$ cat config.mk
export PLATFORM = asap7
export DESIGN_NAME = pipe_skid_reg
export DESIGN_NICKNAME = d
export VERILOG_FILES = /design/src/rtl/pipe_skid_reg.sv
export SDC_FILE = /design/constraint.sdc
export NUM_CORES = 1
export LEC_CHECK = 0
export BUFFER_PORTS_ARGS = -buffer_cell BUFx2_ASAP7_75t_R
export CORE_AREA = 1 1 11 11.2
export CORNER = WC
export CTS_CLUSTER_DIAMETER = 20
export CTS_CLUSTER_SIZE = 12
export DETAILED_ROUTE_END_ITERATION = 12
export DIE_AREA = 0 0 12 12.2
export GPL_ROUTABILITY_DRIVEN = 1
export HOLD_SLACK_MARGIN = 6.0
export PLACE_DENSITY = 0.8
export SLEW_MARGIN = 20
export SYNTH_ARGS = -nofsm -noshare
export SYNTH_HDL_FRONTEND = slang
export SYNTH_SLANG_ARGS = --single-unit
$ cat constraint.sdc
# times in ps, capacitances in fF
create_clock -name clk -period 655 [get_ports clk]
set_input_delay 0 -clock clk [delete_from_list [all_inputs] [get_ports clk]]
set_output_delay 0 -clock clk [all_outputs]
set_load 1 [all_outputs]
$ cat src/rtl/pipe_skid_reg.sv
// Elastic valid/ready pipeline register with a skid buffer: full throughput,
// and the upstream ready is decoded from registered state only.
module pipe_skid_reg #(
    parameter int unsigned DWIDTH = 32
) (
    input  logic              clk,
    input  logic              rst,
    input  logic              in_valid_i,
    output logic              in_ready_o,
    input  logic [DWIDTH-1:0] in_data_i,
    output logic              out_valid_o,
    input  logic              out_ready_i,
    output logic [DWIDTH-1:0] out_data_o,
    input  logic              flush_i,
    output logic [1:0]        count_o
);

    localparam logic [1:0] EMPTY = 2'd0;
    localparam logic [1:0] ONE   = 2'd1;
    localparam logic [1:0] FULL  = 2'd2;

    logic [1:0]        state;
    logic [1:0]        state_next;
    logic [DWIDTH-1:0] main;
    logic [DWIDTH-1:0] main_next;
    logic [DWIDTH-1:0] skid;
    logic [DWIDTH-1:0] skid_next;
    logic              accept;
    logic              fire;

    assign in_ready_o  = (state != FULL);
    assign out_valid_o = (state != EMPTY);
    assign out_data_o  = main;
    assign accept      = in_valid_i & in_ready_o;
    assign fire        = out_valid_o & out_ready_i;

    always_comb begin
        count_o = 2'd0;
        case (state)
            ONE:     count_o = 2'd1;
            FULL:    count_o = 2'd2;
            default: count_o = 2'd0;
        endcase
    end

    always_comb begin
        state_next = state;
        main_next  = main;
        skid_next  = skid;
        case (state)
            EMPTY: begin
                if (accept) begin
                    state_next = ONE;
                    main_next  = in_data_i;
                end
            end
            ONE: begin
                if (accept && fire) begin
                    main_next = in_data_i;
                end else if (accept) begin
                    state_next = FULL;
                    skid_next  = in_data_i;
                end else if (fire) begin
                    state_next = EMPTY;
                end
            end
            FULL: begin
                if (fire) begin
                    state_next = ONE;
                    main_next  = skid;
                end
            end
            default: begin
                // unreachable encoding recovers to a clean empty state
                state_next = EMPTY;
                main_next  = '0;
                skid_next  = '0;
            end
        endcase
        if (flush_i) begin
            state_next = EMPTY;
            main_next  = '0;
            skid_next  = '0;
        end
    end

    always_ff @(posedge clk) begin
        if (rst) begin
            state <= EMPTY;
            main  <= '0;
            skid  <= '0;
        end else begin
            state <= state_next;
            main  <= main_next;
            skid  <= skid_next;
        end
    end

endmodule

==> qor.yml, run 1 <==
core_area_um2: 99.3
grt_use_total_pct: 10.2
status: "finished clean"
route.detailed.drc: 0
rows: 37
vias_per_cell: 7.25
place_congestion: 0.525
power_density_nw_per_um2: 2840
synth_cell_types: 24
syn_to_final_growth_pct: 23.4
fp.dieW_um: 12
dieArea_um2: 146
grt_pass1_wl_um: 2030
fin_worst_skew_ps: 8.74
hpwl_um: 692
worstPathMaxFanout: 69
postSynthAreaPerCell_um2: 0.130
cts_sinks: 66
synthCells: 422
hold_viol_final: 0
setup_viol: 0
ff2ff_setup_slack_ps: 193
netlist_area_um2: 54.8
worst-setup-path-type: "reg -> reg"
first_global_vias: 4553
end_kind: "flop"
ys_seq_elements: 66
yosysWarnings: 1
clk_pin_slew_ps: 45
start_kind: "flop"
leakage_nw: 866
fmax_ghz: 2.16
initialDrtViolationCount: 158
worst_slew_margin_rel_pct: 21.2
io_pins: 73
rsz0062_at_grt: "no"
htree_levels: 3
cts_buffers: 9
crit_arrival_ps: 528
drive_above_1_share_pct: 47.7
fin_crit_sh_pct: 70.6
syn_nets: 459
cts_resized: 0
setup-tns-final_ps: 0
drtPass1Iterations: 4
grt_overflow_total: 0
clockBufferDepth: 2
cts_setup_buffers: 0
cts_tree: "done"
clock_latency_ps: 96
port-buffer-count: 72
ir_drop_v: 0.00108
routed_wl_um: 1210
ys_seq_area_share_pct: 35.1
grt_max_degree: 70
max_cap_viol_count: 0
fin_nets: 601
cp.required_ps: 720
min_period_ps: 462
hp-class: "in -> reg"
async_flop_share_pct: 0
clock-root-buffer: "BUFx2"
drtAntennaViolNets: 0
fin_util_pct: 68.1
fill_cells: 501
routedWlPerCell_um: 1.88
worst_pin_slew_ps: 252
dr_total_vias: 4654
final_max_slew_viol_count: 0
die_h_um: 12.2
start_util_pct: 55.2
num_antenna_cells: 0
synthFlopType: "DFFHQNx1"
per-layer routing:
metal	GRT usage (%)	wire, um
M6	0	0
M4	2.73	143
M5	2.95	33
M2	23.6	455
M3	20.4	577
M7	0	0
final timing paths:
path	end	depth (start not counted)	start
worst min-delay path	state[0]	5	out_ready_i
worst max-delay path	out_data_o[2]	4	state[1]
worst max register to register	out_data_o[2]	4	state[1]
worst min register to register	out_data_o[19]	1	out_data_o[19]
worst max-delay path: stages, from the launching register on:
cell      delay [ps]
DFFHQNx3         120
BUFx5            107
AND3x4           111
AO221x1           60
AOI221x1          24
sequential cells by signal (all words and copies together) (netlist names):
signal	flops
state	2
skid	32
out_data_o	32
cells in the final DEF, fill, tap and decap left out:
cell type    n
OA21x2      66
DFFHQNx3     1
DFFHQNx2     1
AND2x2       3
BUFx3        1
OR2x2        1
BUFx2      182
AND3x4       1
INVx3        3
AO22x2       1
NAND2x1      1
DFFHQNx1    64
INVx2        1
AOI221x1    32
OR3x1        1
AND2x4       1
AO21x1       1
AND3x1       1
BUFx4f       3
AOI21x1      2
BUFx6f       1
INVx1       97
OAI21x1     33
AND5x1      32
BUFx5        2
NAND2x2      1
BUFx10       2
AO221x1     32
NOR2x1       1
through the flow:
| step | hold slack (ps) | instance area [um^2] | setup WS (ps) | power [mW] | instances |
|---|---|---|---|---|---|
| after floorplan | 18.8 | 54.8 | 332 | 0.124 | 422 |
| after global placement | 53.2 | 58.9 | 191 | 0.132 | 528 |
| after detailed placement | 55.0 | 58.9 | 188 | 0.132 | 528 |
| after CTS | 8.81 | 67.3 | 183 | 0.191 | 640 |
| after global routing | 7.77 | 67.6 | 175 | 0.197 | 642 |
| final | 13.1 | 67.6 | 193 | 0.192 | 642 |
cells in the mapped netlist, types with 2 or more instances:
library cell | count | area [um^2]
BUFx2 | 41 | 2.99
AND2x2 | 3 | 0.262
OAI21x1 | 33 | 3.85
AND5x1 | 32 | 3.73
OA21x2 | 66 | 6.74
DFFHQNx1 | 66 | 19.2
AO221x1 | 32 | 4.67
AOI21x1 | 2 | 0.233
INVx1 | 98 | 4.29
AOI221x1 | 32 | 6.53
BUFx3 | 2 | 0.175
BUFx12f | 3 | 0.787
area by class of cell:
cell class                      instances  area [um^2]  share of cell area (%)
Sequential cell                        66         19.3                    28.5
Multi-Input combinational cell        210         27.2                    40.2
Clock inverter                          1       0.0729                   0.108
Tap cell                               74         2.16                    3.19
Clock buffer                           14         1.28                    1.90
Timing Repair Buffer                  177         13.2                    19.5
Inverter                              100         4.45                    6.57
report_power, final:
| part | total, mW | switching [mW] | internal [mW] |
|---|---|---|---|
| Sequential | 0.0987 | 0.00199 | 0.0965 |
| Clock | 0.0564 | 0.0325 | 0.0239 |
| Combinational | 0.0373 | 0.0195 | 0.0171 |
| Total | 0.192 | 0.0540 | 0.138 |
logic make-up after synthesis:
family          Yosys count  share of synthesized area, %
compound gates          167                          40.6
buf+inv                 146                          15.3
flops                    66                          35.1
simple gates             43                          8.99
repair_timing:
item	in CTS	in global routing
hold endpoints to repair	65	0
hold buffers	97	0
endpoints found under the setup margin	0	0
Power figures use the tool's default switching activity.
==> run 2, diff against run 1 <==
--- a/config.mk
+++ b/config.mk
@@ -5,13 +5,14 @@
 export SDC_FILE = /design/constraint.sdc
 export NUM_CORES = 1
 export LEC_CHECK = 0
+export ABC_AREA = 1
 export BUFFER_PORTS_ARGS = -buffer_cell BUFx2_ASAP7_75t_R
-export CORE_AREA = 1 1 11 11.2
+export CORE_AREA = 1 1 11.5 11.7
 export CORNER = WC
 export CTS_CLUSTER_DIAMETER = 20
 export CTS_CLUSTER_SIZE = 12
 export DETAILED_ROUTE_END_ITERATION = 12
-export DIE_AREA = 0 0 12 12.2
+export DIE_AREA = 0 0 12.5 12.7
 export GPL_ROUTABILITY_DRIVEN = 1
 export HOLD_SLACK_MARGIN = 6.0
 export PLACE_DENSITY = 0.8
==> constraint.sdc (replaced) <==
# times in ps, capacitances in fF
create_clock -name clk -period 450 [get_ports clk]
set_input_delay 0 -clock clk [delete_from_list [all_inputs] [get_ports clk]]
set_output_delay 0 -clock clk [all_outputs]
set_load 1 [all_outputs]
==> run 2 against run 1 <==
Against the previous run:
- sequential cell count did not move
- combinational power rose by 86%
- fmax rose by 11%
- via count fell by 5.0%
- routed wire length fell by 4.6%
- sequential power rose by 45%
- clock-buffer cell count rose by 2
- sequential share of layout area fell by 2.0 points
- global-route usage fell by 0.85 points
- worst setup slack got worse by 160 ps
- critical endpoint is now state[0]
- clock power rose by 36%
==> qor.yml, run 2 <==
start_util_pct: 55.7  # was 55.2%
synthFlopType: "DFFHQNx1"  # unchanged
m4_length_um: 115  # was 143 um
cts_buffers: 9  # unchanged
status: "finished clean"  # unchanged
fp.dieW_um: 12.5  # was 12 um
worst_slew_margin_rel_pct: 24.7  # was 21.2%
io_pins: 73  # unchanged
power_density_nw_per_um2: 3970  # was 2840 nW/um^2
yosysTopAreaCell: "DFFHQNx1"  # unchanged
place_congestion: 0.530  # was 0.525
worst_slack_ps: 35.2  # was 193 ps
yosysWarnings: 1  # unchanged
synth_area_leaders: "DFFHQNx1 (31%), OAI21x1 (19%), NAND3x1 (8.9%), NOR2x2 (8.3%), AOI21x1 (6.3%)"  # was DFFHQNx1 (35%), OA21x2 (12%), AOI221x1 (12%), AO221x1 (8.5%), INVx1 (7.8%)
max_cap_viol_count: 0  # unchanged
worst_pin_slew_ps: 241  # was 252 ps
dieArea_um2: 159  # was 146 um^2
htree_levels: 3  # unchanged
syn_nets: 493  # was 459
syn_to_final_growth_pct: 18.9  # was 23.4%
setup-tns-final_ps: 0  # unchanged
async_flop_share_pct: 0  # unchanged
dp_slack_ps: 44.2  # was 188 ps
drtAntennaViolNets: 0  # unchanged
worst-setup-path-type: "reg -> reg"  # unchanged
path_common_cell: "BUFx2"
start_kind: "flop"  # unchanged
grt_use_total_pct: 9.34  # was 10.2%
route.detailed.drc: 0  # unchanged
layout_common_cells: "BUFx2 (160), OAI21x1 (98), DFFHQNx1 (64), NAND2x1 (38), INVx1 (36)"  # was BUFx2 (182), INVx1 (97), OA21x2 (66), DFFHQNx1 (64), OAI21x1 (33)
clk_pin_slew_ps: 49  # was 45 ps
placed_area_um2: 66.2  # was 58.9 um^2
port-buffer-count: 72  # unchanged
clock-root-buffer: "BUFx2"  # unchanged
routedWlPerCell_um: 1.73  # was 1.88 um
synthCells: 456  # was 422
cts_tree: "done"  # unchanged
postLayoutCellArea_um2: 72.7  # was 67.6 um^2
setup_viol: 0  # unchanged
drtPass1Iterations: 4  # unchanged
cp.required_ps: 532  # was 720 ps
fin_worst_skew_ps: 8.00  # was 8.74 ps
dr_total_vias: 4421  # was 4654
yosysTopAreaCellShare_pct: 31.5  # was 35.1%
grt_overflow_total: 0  # unchanged
final_max_slew_viol_count: 0  # unchanged
ys_seq_elements: 66  # unchanged
netlist_top_cells_count: "OAI21x1 (98), DFFHQNx1 (66), NAND2x1 (38)"  # was INVx1 (98), DFFHQNx1 (66), OA21x2 (66)
clockBufferDepth: 2  # unchanged
ir_drop_v: 0.00187  # was 0.00108 V
rows: 39  # was 37
die_h_um: 12.7  # was 12.2 um
yosysMostFrequentCell: "OAI21x1"  # was INVx1
end_kind: "flop"  # unchanged
cts_sinks: 66  # unchanged
routed_wl_um: 1150  # was 1210 um
wl_m2_um: 423  # was 455 um
hold_viol_final: 0  # unchanged
leakage_nw: 814  # was 866 nW
dr_wl_m3_um: 563  # was 577 um
netlist_area_um2: 61.1  # was 54.8 um^2
worstPathMaxFanout: 22  # was 69
grt_max_degree: 43  # was 70
clock_latency_ps: 94  # was 96 ps
cts_setup_buffers: 0  # unchanged
fin_util_pct: 66.3  # was 68.1%
core_area_um2: 110  # was 99.3 um^2
synth_cell_types: 25  # was 24
hpwl_um: 774  # was 692 um
rsz0062_at_grt: "no"  # unchanged
slowest_stage: "DFFHQNx2"  # was DFFHQNx3
min_period_ps: 415  # was 462 ps
crit_arrival_ps: 497  # was 528 ps
ys_seq_area_share_pct: 31.5  # was 35.1%
worstPathCellList: "INVx2, BUFx3, NAND2x1, OR3x1, BUFx2, AOI21x1, BUFx2"  # was BUFx5, AND3x4, AO221x1, AOI221x1
cp_slowest_stage_delay_ps: 136  # was 120 ps
fin_crit_sh_pct: 92.2  # was 70.6%
layout_commonest_cell: "BUFx2"  # unchanged
first_global_vias: 4211  # was 4553
fmax_ghz: 2.41  # was 2.16 GHz
hp-class: "in -> reg"  # unchanged
vias_per_cell: 6.62  # was 7.25
drive_above_1_share_pct: 42.4  # was 47.7%
initialDrtViolationCount: 87  # was 158
grt_pass1_wl_um: 1940  # was 2030 um
postSynthAreaPerCell_um2: 0.134  # was 0.130 um^2
fin_nets: 622  # was 601
num_antenna_cells: 0  # unchanged
-- run 2: changes by cell type after synthesis, sizes merged, moves of 34 or more --
cell	change
NAND2	+36
NOR2	+36
OA21	-65
NAND3	+34
OAI21	+65
INV	-60
-- run 2: layout make-up --
| cell class | instances | area [um^2] |
|---|---|---|
| Multi-Input combinational cell | 309 | 36.0 |
| Tap cell | 78 | 2.27 |
| Sequential cell | 66 | 19.3 |
| Fill cell | 547 | 37.0 |
| Clock buffer | 16 | 1.25 |
| Timing Repair Buffer | 159 | 12.0 |
| Inverter | 40 | 1.90 |
-- run 2: metal layers --
metal	GRT usage, %	part of all wire, %	vias up
M1	-	-	1751
M2	21.1	37	2385
M3	18.0	49	235
M4	3.18	10	50
M5	3.53	4.2	0
M6	0	0	0
M7	0	0	-
-- run 2: logic make-up after synthesis --
logic type / synth area share (%)
AO/OA/AOI/OAI: 25.5
buffers and inverters: 9.73
flip-flops: 31.5
AND/OR/NAND/NOR: 33.3
-- run 2: repair_timing --
action | in CTS | in global routing
endpoints found under the hold margin | 66 | 1
resized for setup | 0 | 3
hold buffers | 69 | 2
setup endpoints to repair | 0 | 2
-- run 2: power breakdown --
group	total [mW]	switching [mW]	internal (mW)
combinational	0.0693	0.0393	0.0294
clock	0.0768	0.0466	0.0303
sequential	0.143	0.00178	0.141
-- run 2: per-stage QoR --
step	power [mW]	hold WS, ps	std cells
floorplan	0.198	17.5	456
global placement	0.209	52.1	581
detailed placement	0.210	56.5	581
CTS	0.289	7.91	666
global route	0.297	8.05	668
finish	0.289	14.0	668
-- run 2: worst max-delay path: cells and delay by family, from the launching register on --
kind	cells	cell delay, ps
buffers and inverters	4	167
DFF	1	136
and+or+nand+nor	2	81
AOI/OAI and AO/OA	1	16
-- run 2: path summary, 6_finish.rpt --
kind               endpoint            from  slack [ps]  depth (start not counted)
min reg2reg  out_data_o[18]  out_data_o[18]          92                          3
min                state[1]     out_ready_i          14                          4
max reg2reg        state[0]        state[0]          35                          7
max                state[0]        state[0]          35                          7
==> run 3, diff against run 2 <==
==> constraint.sdc (replaced) <==
# times in ps, capacitances in fF
create_clock -name clk -period 450 [get_ports clk]
set_input_delay 45 -clock clk [delete_from_list [all_inputs] [get_ports clk]]
set_output_delay 45 -clock clk [all_outputs]
set_load 1 [all_outputs]
==> run 3 against run 2 <==
Against the previous run:
- core utilization shrank 0.90 points
- hold slack gained 0.63 ps
- power is 13% higher
- non-clock buffer count shrank 29
- worst setup slack got worse by 14 ps
- via count down 7.3%
- first-iteration DRC count is 18% lower
==> qor.yml, run 3 (synthesis results as in run 2) <==
grt_overflow_total: 0  # unchanged
worst-setup-path-type: "reg -> out"  # was reg -> reg
cp.required_ps: 405  # was 532 ps
place_congestion: 0.538  # was 0.530
drtPass1Iterations: 3  # was 4
vias_per_cell: 6.41  # was 6.62
critPathLaunch: "state[1]"  # was state[0]
rr_worst_depth: 7  # unchanged
p_sw_mw: 0.0908  # was 0.0876 mW
crit_family: "buffers and inverters"  # unchanged
power_density_nw_per_um2: 4540  # was 3970 nW/um^2
leakage_nw: 815  # was 814 nW
hold_slack_ps: 14.6  # was 14.0 ps
fin_crit_sh_pct: 95.3  # was 92.2%
worstPathMaxFanout: 14  # was 22
p_comb_share_pct: 20.2  # was 24.0%
layout_commonest_cell: "BUFx2"  # unchanged
timing.rr.start: "state[1]"  # was state[0]
worst_pin_slew_ps: 178  # was 241 ps
layoutNonFillerInstCount: 639  # was 668
ff2ff_setup_slack_ps: 27  # was 35 ps
io_pins: 73  # unchanged
hp-class: "in -> reg"  # unchanged
setup_viol: 0  # unchanged
cts_sinks: 66  # unchanged
grt_use_total_pct: 8.80  # was 9.34%
initialDrtViolationCount: 71  # was 87
slowest_stage: "DFFHQNx3"  # was DFFHQNx2
htree_levels: 3  # unchanged
crit_arrival_ps: 384  # was 497 ps
fin_nets: 593  # was 622
dieArea_um2: 159  # unchanged
clk_pin_slew_ps: 53  # was 49 ps
holdCritStartpoint: "in_valid_i"  # was out_ready_i
min_to: "state[0]"  # was state[1]
ir_drop_v: 0.00267  # was 0.00187 V
start_util_pct: 55.7  # unchanged
rows: 39  # unchanged
status: "finished clean"  # unchanged
cp_slowest_stage_delay_ps: 130  # was 136 ps
fin_util_pct: 65.4  # was 66.3%
routedWlPerCell_um: 1.70  # was 1.73 um
worstPathCellList: "INVx6, NAND2x1, BUFx4f, INVx1, BUFx2"  # was INVx2, BUFx3, NAND2x1, OR3x1, BUFx2, AOI21x1, BUFx2
postLayoutCellArea_um2: 71.7  # was 72.7 um^2
route.detailed.drc: 0  # unchanged
clock_latency_ps: 95  # was 94 ps
m4_length_um: 96  # was 115 um
first_global_vias: 3995  # was 4211
clock-root-buffer: "BUFx2"  # unchanged
worst_slew_margin_rel_pct: 44.4  # was 24.7%
crit_buf_inv: 4  # unchanged
cts_buffers: 9  # unchanged
fp.dieW_um: 12.5  # unchanged
fmax_ghz: 2.33  # was 2.41 GHz
port-buffer-count: 72  # unchanged
final_max_slew_viol_count: 0  # unchanged
end_kind: "primary output"  # was flop
intPower_mw: 0.234  # was 0.200 mW
routed_wl_um: 1090  # was 1150 um
num_antenna_cells: 0  # unchanged
grt_max_degree: 47  # was 43
min_period_ps: 429  # was 415 ps
reg2reg_to: "out_data_o[29]"  # was state[0]
max_cap_viol_count: 0  # unchanged
placed_area_um2: 66.8  # was 66.2 um^2
hpwl_um: 794  # was 774 um
core_area_um2: 110  # unchanged
placedCellCount: 586  # was 581
seq_power_share_pct: 43.7  # was 49.4%
cts_tree: "done"  # unchanged
dr_total_vias: 4099  # was 4421
dr_wl_m3_um: 550  # was 563 um
clockBufferDepth: 2  # unchanged
hold_viol_final: 0  # unchanged
syn_to_final_growth_pct: 17.3  # was 18.9%
drive_above_1_share_pct: 39.4  # was 42.4%
die_h_um: 12.7  # unchanged
rsz0062_at_grt: "no"  # unchanged
layout_common_cells: "BUFx2 (125), OAI21x1 (98), DFFHQNx1 (64), NAND2x1 (38), INVx1 (36)"  # was BUFx2 (160), OAI21x1 (98), DFFHQNx1 (64), NAND2x1 (38), INVx1 (36)
setup-tns-final_ps: 0  # unchanged
start_kind: "flop"  # unchanged
drtAntennaViolNets: 0  # unchanged
whs_path_depth: 4  # unchanged
grt_pass1_wl_um: 1800  # was 1940 um
fin_worst_skew_ps: 8.92  # was 8.00 ps
switching_share_pct: 27.9  # was 30.3%
wl_m2_um: 395  # was 423 um
p_clk_share_pct: 36.1  # was 26.6%
==> run 3: cell types whose count changed in the layout (fill, tap and decap cells not counted), sizes merged <==
| cell | change |
|---|---|
| BUF | -30 |
| INV | +1 |
==> run 3: per-layer routing <==
metal | vias to the layer above | global-route usage [%] | part of all wire (%)
M7 | - | 0 | 0
M6 | 0 | 0 | 0
M5 | 0 | 3.01 | 4.0
M4 | 53 | 3.41 | 8.8
M3 | 179 | 17.7 | 51
M2 | 2174 | 18.9 | 36
M1 | 1693 | - | -
==> run 3: layout make-up <==
class                      instances  area (um^2)
fill                             562         38.0
multi-input combinational        309         36.0
sequential                        66         19.3
timing repair buffer             130         10.2
tap                               78         2.27
clock buffer                      15         2.04
inverter                          40         1.90
clock inverter                     1       0.0729
==> run 3: repair_timing <==
action / 4_1_cts / 5_1_grt
setup endpoints to repair: 2 / 1
gates cloned: 0 / 0
endpoints found under the hold margin: 33 / 0
hold buffers: 35 / 0
gates resized for setup: 2 / 1
setup buffers: 2 / 0
==> run 3: worst max path at each step <==
stage	to	depth (start not counted)	slack (ps)
after floorplan	skid[0]	8	88
after global placement	skid[3]	7	61
after detailed placement	skid[2]	7	52
after CTS	count_o[1]	5	10
after global routing	count_o[1]	5	2
final	count_o[1]	5	21
==> run 3: stage by stage <==
| stage | worst slack, ps | power [mW] |
|---|---|---|
| global route | 2.44 | 0.335 |
| floorplan | 87.5 | 0.198 |
| CTS | 9.65 | 0.326 |
| detailed placement | 51.7 | 0.210 |
| global placement | 61.2 | 0.210 |
| finish | 21.1 | 0.325 |
==> run 3: power by group through the flow <==
| stage | combinational, mW | sequential (mW) | clock [mW] |
|---|---|---|---|
| floorplan | 0.0499 | 0.148 | 0 |
| global placement | 0.0610 | 0.149 | 0 |
| detailed placement | 0.0617 | 0.149 | 0 |
| CTS | 0.0661 | 0.142 | 0.118 |
| global route | 0.0691 | 0.143 | 0.123 |
| finish | 0.0657 | 0.142 | 0.117 |
==> run 3: worst reg2reg max path, stage delays in order (launching register included) <==
cell and delay, ps:
DFFHQNx3 130, BUFx2 58, NAND2x1 31, NOR2x1 28, NOR2x2 49, BUFx3 61
NAND3x1 22, AOI21x1 21
